[src/rtl/fifo_pkg.sv]
// fifo_pkg: read/write FIFO shared state encodings and Gray/binary helpers
// No ports; PTR_MAX bounds the pointer width the helpers accept.
package fifo_pkg;
    localparam int PTR_MAX = 16;
    typedef enum logic [1:0] {
        EMPTY = 2'b00,
        AVAIL = 2'b01,
        LAST  = 2'b10
    } fifo_state_e;
    function automatic logic [PTR_MAX-1:0] bin2gray(input logic [PTR_MAX-1:0] b);
        return b ^ (b >> 1);
    endfunction
    function automatic logic [PTR_MAX-1:0] gray2bin(input logic [PTR_MAX-1:0] g);
        logic [PTR_MAX-1:0] b;
        for (int i = 0; i < PTR_MAX; i++) b[i] = ^(g >> i);
        return b;
    endfunction
endpackage

[src/rtl/fifo_read_logic_if.sv]
// fifo_read_logic_if: read-side FIFO bus between consumer/RAM/sync (master) and read logic (slave)
// master drives rinc, rq2_waddr, mem_rdata; slave drives read_en, raddr, raddr_gray,
// rempty, rdata, rvalid, runderflow.
interface fifo_read_logic_if #(
    parameter int PTR_SZ = 2,
    parameter int DW     = 8
);
    logic              rinc;
    logic [PTR_SZ-1:0] rq2_waddr;
    logic [DW-1:0]     mem_rdata;
    logic              read_en;
    logic [PTR_SZ-1:0] raddr;
    logic [PTR_SZ-1:0] raddr_gray;
    logic              rempty;
    logic [DW-1:0]     rdata;
    logic              rvalid;
    logic              runderflow;
    modport master (
        output rinc, rq2_waddr, mem_rdata,
        input  read_en, raddr, raddr_gray, rempty, rdata, rvalid, runderflow
    );
    modport slave (
        input  rinc, rq2_waddr, mem_rdata,
        output read_en, raddr, raddr_gray, rempty, rdata, rvalid, runderflow
    );
endinterface

[src/rtl/fifo_gray2bin.sv]
// fifo_gray2bin: combinational Gray-to-binary pointer conversion
// gray in PTR_SZ, bin out PTR_SZ.
module fifo_gray2bin #(
    parameter int PTR_SZ = 2
) (
    input  logic [PTR_SZ-1:0] gray,
    output logic [PTR_SZ-1:0] bin
);
    for (genvar i = 0; i < PTR_SZ; i++) begin : g_bit
        assign bin[i] = ^(gray >> i);
    end
endmodule

[src/rtl/fifo_read_logic.sv]
// fifo_read_logic: dual-clock FIFO read-side pointer, empty flag and read-data register
// clk, rst (sync active-low) plain ports; all FIFO signals on fifo_read_logic_if.slave bus.
// Optional FIFO_RD_UNDERFLOW_EN adds the sticky runderflow flag; otherwise it is tied 0.
module fifo_read_logic
    import fifo_pkg::*;
#(
    parameter int DEPTH  = 4,
    parameter int PTR_SZ = 2,
    parameter int DW     = 8
) (
    input logic               clk,
    input logic               rst,
    fifo_read_logic_if.slave  bus
);
    logic [PTR_SZ-1:0]        wbin, raddr_q, raddr_d, gray_q, gray_d;
    logic [$clog2(DEPTH)-1:0] occ;
    fifo_state_e              state_q, state_d;
    logic [DW-1:0]            rdata_q, rdata_d;
    logic                     rempty_q, rvalid_q, read_en;
    fifo_gray2bin #(.PTR_SZ(PTR_SZ)) u_g2b (
        .gray (bus.rq2_waddr),
        .bin  (wbin)
    );
    always_comb begin
        read_en = bus.rinc & ~rempty_q;
        raddr_d = raddr_q + PTR_SZ'(read_en);
        gray_d  = PTR_SZ'(bin2gray(PTR_MAX'(raddr_d)));
        occ     = wbin - raddr_d;
        state_d = occ == '0 ? EMPTY : occ == ($clog2(DEPTH))'(1) ? LAST : AVAIL;
        rdata_d = read_en ? bus.mem_rdata : rdata_q;
    end
    // rempty has its own flop so the exported flag never glitches while state bits change
    always_ff @(posedge clk) begin
        if (!rst) begin
            raddr_q  <= '0;
            gray_q   <= '0;
            state_q  <= EMPTY;
            rempty_q <= 1'b1;
            rdata_q  <= '0;
            rvalid_q <= 1'b0;
        end else begin
            raddr_q  <= raddr_d;
            gray_q   <= gray_d;
            state_q  <= state_d;
            rempty_q <= state_d == EMPTY;
            rdata_q  <= rdata_d;
            rvalid_q <= read_en;
        end
    end
`ifdef FIFO_RD_UNDERFLOW_EN
    logic uflow_q, uflow_d;
    always_comb uflow_d = uflow_q | (bus.rinc & rempty_q);
    always_ff @(posedge clk) begin
        if (!rst) uflow_q <= 1'b0;
        else      uflow_q <= uflow_d;
    end
    assign bus.runderflow = uflow_q;
`else
    assign bus.runderflow = 1'b0;
`endif
    assign bus.read_en    = read_en;
    assign bus.raddr      = raddr_q;
    assign bus.raddr_gray = gray_q;
    assign bus.rempty     = rempty_q;
    assign bus.rdata      = rdata_q;
    assign bus.rvalid     = rvalid_q;
endmodule

[src/flat_wrapper.sv]
// flat-port wrapper written by rule: the top's interface ports become plain ports
module fifo_read_logic_flat import fifo_pkg::*;
#(
    parameter int DEPTH  = 4,
    parameter int PTR_SZ = 2,
    parameter int DW     = 8
)
  (clk, rst, bus_rinc, bus_rq2_waddr, bus_mem_rdata, bus_read_en, bus_raddr, bus_raddr_gray, bus_rempty, bus_rdata, bus_rvalid, bus_runderflow);
  fifo_read_logic_if #(.PTR_SZ(PTR_SZ), .DW(DW)) bus_i ();
  input logic clk;
  input logic rst;
  input wire logic [$bits(bus_i.rinc)-1:0] bus_rinc;
  input wire logic [$bits(bus_i.rq2_waddr)-1:0] bus_rq2_waddr;
  input wire logic [$bits(bus_i.mem_rdata)-1:0] bus_mem_rdata;
  output wire logic [$bits(bus_i.read_en)-1:0] bus_read_en;
  output wire logic [$bits(bus_i.raddr)-1:0] bus_raddr;
  output wire logic [$bits(bus_i.raddr_gray)-1:0] bus_raddr_gray;
  output wire logic [$bits(bus_i.rempty)-1:0] bus_rempty;
  output wire logic [$bits(bus_i.rdata)-1:0] bus_rdata;
  output wire logic [$bits(bus_i.rvalid)-1:0] bus_rvalid;
  output wire logic [$bits(bus_i.runderflow)-1:0] bus_runderflow;
  assign bus_i.rinc = bus_rinc;
  assign bus_i.rq2_waddr = bus_rq2_waddr;
  assign bus_i.mem_rdata = bus_mem_rdata;
  assign bus_read_en = bus_i.read_en;
  assign bus_raddr = bus_i.raddr;
  assign bus_raddr_gray = bus_i.raddr_gray;
  assign bus_rempty = bus_i.rempty;
  assign bus_rdata = bus_i.rdata;
  assign bus_rvalid = bus_i.rvalid;
  assign bus_runderflow = bus_i.runderflow;
  fifo_read_logic #(.DEPTH(DEPTH), .PTR_SZ(PTR_SZ), .DW(DW)) u_core (.clk(clk), .rst(rst), .bus(bus_i));
endmodule
[config.mk]
export PLATFORM = asap7
export DESIGN_NAME = fifo_read_logic_flat
export DESIGN_NICKNAME = d
export VERILOG_FILES = /design/src/rtl/fifo_pkg.sv /design/src/rtl/fifo_read_logic_if.sv /design/src/rtl/fifo_gray2bin.sv /design/src/rtl/fifo_read_logic.sv /design/src/flat_wrapper.sv
export SDC_FILE = /design/constraint.sdc
export NUM_CORES = 1
export LEC_CHECK = 0
export ABC_CLOCK_PERIOD_IN_PS = 150
export BUFFER_PORTS_ARGS = -buffer_cell BUFx2_ASAP7_75t_R
export CAP_MARGIN = 20
export CORE_AREA = 1 1 5.7 5.9
export CORNER = BC
export CTS_CLUSTER_SIZE = 25
export DETAILED_ROUTE_END_ITERATION = 7
export DIE_AREA = 0 0 6.7 6.9
export PLACE_DENSITY = 0.8
export SYNTH_ARGS = -nofsm -noshare
export SYNTH_HDL_FRONTEND = slang
export SYNTH_SLANG_ARGS = --single-unit
[constraint.sdc]
# times in ps, capacitances in fF
create_clock -name clk -period 150 [get_ports clk]
set_clock_uncertainty 15 [all_clocks]
set_input_delay 30 -clock clk [delete_from_list [all_inputs] [get_ports clk]]
set_output_delay 30 -clock clk [all_outputs]
set_load 0.5 [all_outputs]
Word level (Yosys, flattened, before mapping). Cells that the tools add are included.

Bits in registers: 14. Input port bits: 13. Output and inout bits: 16. Logic and storage cells: 17.

$add $sub $neg: 2. Equality and inequality tests: 1. Mux-type cells: 2. Bitwise logic cells: 3. Reductions and logical operators: 4.

Operators with widths (number): $logic_not 2->1 (2); $mux 2 (2); $reduce_xor 2->1 (2); $add 2x1->2 (1); $eq 2x1->1 const B (1); $sub 2x2->2 (1); $xor 2x1->2 (1); $and 1x1->1 (1); $not 1->1 (1).

Depth between registers and ports, before layout.
Depth in word-level cells: 8. Gate-level depth with buffers: 4. Depth with buffers taken out: 4.

Cells and area by module. A second synthesis with hierarchy kept.

Cells, all modules: 67. Area, all modules: 8.515 µm².

By module, submodules not included: fifo_read_logic (times used 1, cells each 65, area each 8.267 µm², sequential area each 3.791 µm²); fifo_gray2bin (times used 1, cells each 2, area each 0.248 µm², sequential area each 0.000 µm²).

Worst setup path after synthesis. Ideal clock, no wire load.

Path kind: register to register. Start point: register u_core.rempty_q (netlist: u_core.bus.rempty). End point: register u_core.rempty_q (netlist: u_core.bus.rempty). Library setup time: 11.1 ps. Arrival: 123.9 ps. Required time: 123.9 ps. Slack: 0.0 ps. Stages on the path, launching flop included: 5. Path buffers: 0. Cell sequence: DFFHQNx1 -> NAND2x2 -> XNOR2x1 -> NOR2x1 -> OR5x1.

Word-level cells in the longest chain between the ends: 8.

Ends and longest elaborated chain: start, declared (line fifo_read_logic.sv:19) `logic rempty_q, rvalid_q, read_en;`; start signal, assigned (line fifo_read_logic.sv:38) `rempty_q <= 1'b1;`; start signal, assigned (line fifo_read_logic.sv:45) `rempty_q <= state_d == EMPTY;`; $not 1->1 (*) (line fifo_read_logic.sv:25) `read_en = bus.rinc & ~rempty_q;`; $and 1x1->1 (*) (line fifo_read_logic.sv:25); $add 2x1->2 (*) (line fifo_read_logic.sv:26) `raddr_d = raddr_q + PTR_SZ'(read_en);`; $sub 2x2->2 (*) (line fifo_read_logic.sv:28) `occ = wbin - raddr_d;`; $eq 2x1->1 (line fifo_read_logic.sv:29) `state_d = occ == '0 ? EMPTY : occ == ($clog2(DEPTH))'(1) ? LAST : AVAIL;`; $mux 2 (line fifo_read_logic.sv:29); $mux 2 (*) (line fifo_read_logic.sv:29); $logic_not 2->1 (*) (line fifo_read_logic.sv:45).

Every way passes the cells marked *; elsewhere a longest branch is shown, timed or not. A chain may end at the register's enable or synchronous reset.

Worst setup path after layout. Ends and elaborated chain as after synthesis.

==> out/results.ini <==
[outcome]
status=finished with violations
violations=negative setup slack

[finish]
multiInputGateArea_um2=3.65
final_cell_mix=BUFx2, INVx1, DFFHQNx1
fin_nets=117
drive_gt1_share_pct=60.2
design_area_um2=12.3
n_antenna_cell=0
syn_to_final_growth_pct=43.0
utilization_pct=57.5
fill_cells=126
layout_commonest_cell=BUFx2
seqCellArea_um2=3.81

[drt]
postRouteAntennaNets=0
wirelength_um=165
routedWlPerCell_um=1.20
post-route-drc-count=0
drtPass1Iterations=2
vias_per_cell=4.86
vias=666
drt_iter0_markers=14

[placement]
io_buffers=27
place_area_um2=11.3
pre_cts_ws_ps=-5.68
hpwlAfterDp_um=128
place_congestion=0.466

[sta]
drv_slew=0
max-slew-margin-rel_pct=91.6
rsz0062_at_grt=true
hold_viol=0
timing.final.crit_share_pct=104
whs_ps=3.22
setup_ws_ps=-6.36
max_slew.worst_pin.slew_ps=26.8
clock.fmax_ghz=6.40
setup_viol=8
fin_crit_ps=156

[global_route]
grt_max_degree=13
grt_pass1_wl_um=267
grt_pass1_vias=708
grt_overflow=0
grt_use_total_pct=4.63

[logic_synthesis]
synth_cells=69
ys_top_cells_by_area=DFFHQNx1, OA211x2, OR2x2
yosysWarnings=1
synth_comb_area_leader=simple AND/OR/NAND/NOR gates
synth-simple-area-share_pct=23.8
synth_area_um2=8.57
yosys.area.top_type=DFFHQNx1
synth_top_area_share_pct=44.2
synth_fa_ha_area_share_pct=0
ys_seq_elements=13
synth.avg_cell_area_um2=0.124
synth_compound_area_share_pct=10.9
synth_cell_types=19
synthXorXnorAreaFrac_pct=7.82
yosysSeqAreaShare_pct=44.2
synth_nets=82

[clock_tree]
cts_tree=done
cts_root_buf=BUFx2
clock-sinks=13
numCtsBuffers=3
htreeDepth=1
clkTransAtPathRegs_ps=17
worstSkewPairLatency_ps=30
cts_max_path_buffers=2

[setup_path]
max_stage_delay_ps=45
reg2regPathDepth=5
rr_startpoint=u_core.bus.rempty
crit_cells=5
crit_required_ps=159
worst-path-buf-inv=1
crit_family=simple AND/OR/NAND/NOR gates
worstSetupEndpointType=flop
setup.worst_path.start=u_core.bus.rempty
crit_fanout=7
cp.arrival_ps=166
crit_slowest_cell=DFFHQNx1
cp-start-kind=flop
worstSetupPathType=flop to flop
path_cells=NAND2x2 -> BUFx6f -> XOR2x1 -> AND4x1 -> OR5x1

[pwr]
power_w=0.000301
power.density_mw_per_mm2=24600
ir_worst_vdd_mv=8.20
power_leakage_nw=7.90

[floorplan]
die_area_um2=46.2
die_h_um=6.90
dieWidth_um=6.70
start_util_pct=40.2
num_rows=17
core_um2=21.3
io_pins=29

[worst_hold_path]
min_from=bus_mem_rdata[7]
holdPathStages=2
hold_class=primary input to flop

[job]
cap_violations=0

cell families (layout without fill, tap and decap cells):
group / after synthesis / after routing
AOI/OAI and AO/OA: 8 / 8
xor gates and xnor gates: 4 / 4
buffers and inverters: 21 / 55
DFF: 13 / 13
other: 1 / 1
and+or+nand+nor: 22 / 22
final cells by class:
class / instances / area share (%)
clock buffer: 4 / 2.38
inverter: 16 / 6.06
multi-input combinational: 34 / 29.7
sequential: 13 / 31.0
tap: 34 / 8.09
tie: 1 / 0.357
timing repair buffer: 35 / 22.4
Yosys cell counts (all sizes together):
master / n
INV: 16
OA211: 8
DFFHQN: 13
NOR2: 3
OR2: 8
XOR2: 1
OR5: 1
OR3: 2
AND2: 1
TIELO: 1
AND3: 2
NAND2: 3
AND4: 2
XNOR2: 3
BUF: 5
report_power, final:
group | leakage [nW] | switching (W) | internal, W
logic | 5.59 | 0.0000301 | 0.0000446
clock network | 0.174 | 0.0000415 | 0.0000355
registers | 2.14 | 0.00000454 | 0.000145
total | 7.90 | 0.0000761 | 0.000225
path summary, 6_finish.rpt:
path | endpoint | slack, ps
max | u_core.bus.rempty | -6
max reg2reg | u_core.bus.rempty | -6
min reg2reg | u_core.bus.rdata[2] | 36
min | u_core.bus.rdata[7] | 3
through the flow:
step / cells / TNS (ps)
detailed placement: 127 / -12.8
global placement: 127 / -6.42
floorplan: 69 / 0
CTS: 136 / -24.3
global route: 137 / -63.2
finish: 137 / -23.4
sequential cells by signal (all words and copies together), names as in the netlist:
signal / cells
u_core.bus.rdata: 8
u_core.bus.rempty: 1
u_core.bus.raddr_gray: 2
u_core.bus.raddr: 1
u_core.bus.rvalid: 1
per-layer routing:
layer	wire length [µm]	share of wire [%]	vias to the layer above	track usage, %
M7	0	0	-	0
M1	-	-	274	-
M4	16	9.7	22	2.27
M6	0	0	0	0
M5	14	8.5	0	3.61
M3	83	50	41	9.44
M2	50	30	329	7.41
repair_timing:
| action | in CTS | in global routing |
|---|---|---|
| endpoints found under the hold margin | 1 | 0 |
| setup buffers | 4 | 1 |
| pin swaps | 2 | 0 |
| gates resized for setup | 7 | 0 |
| hold buffers | 1 | 0 |
| setup endpoints to repair | 6 | 9 |
Note: power is estimated with default switching activity, not from simulation.
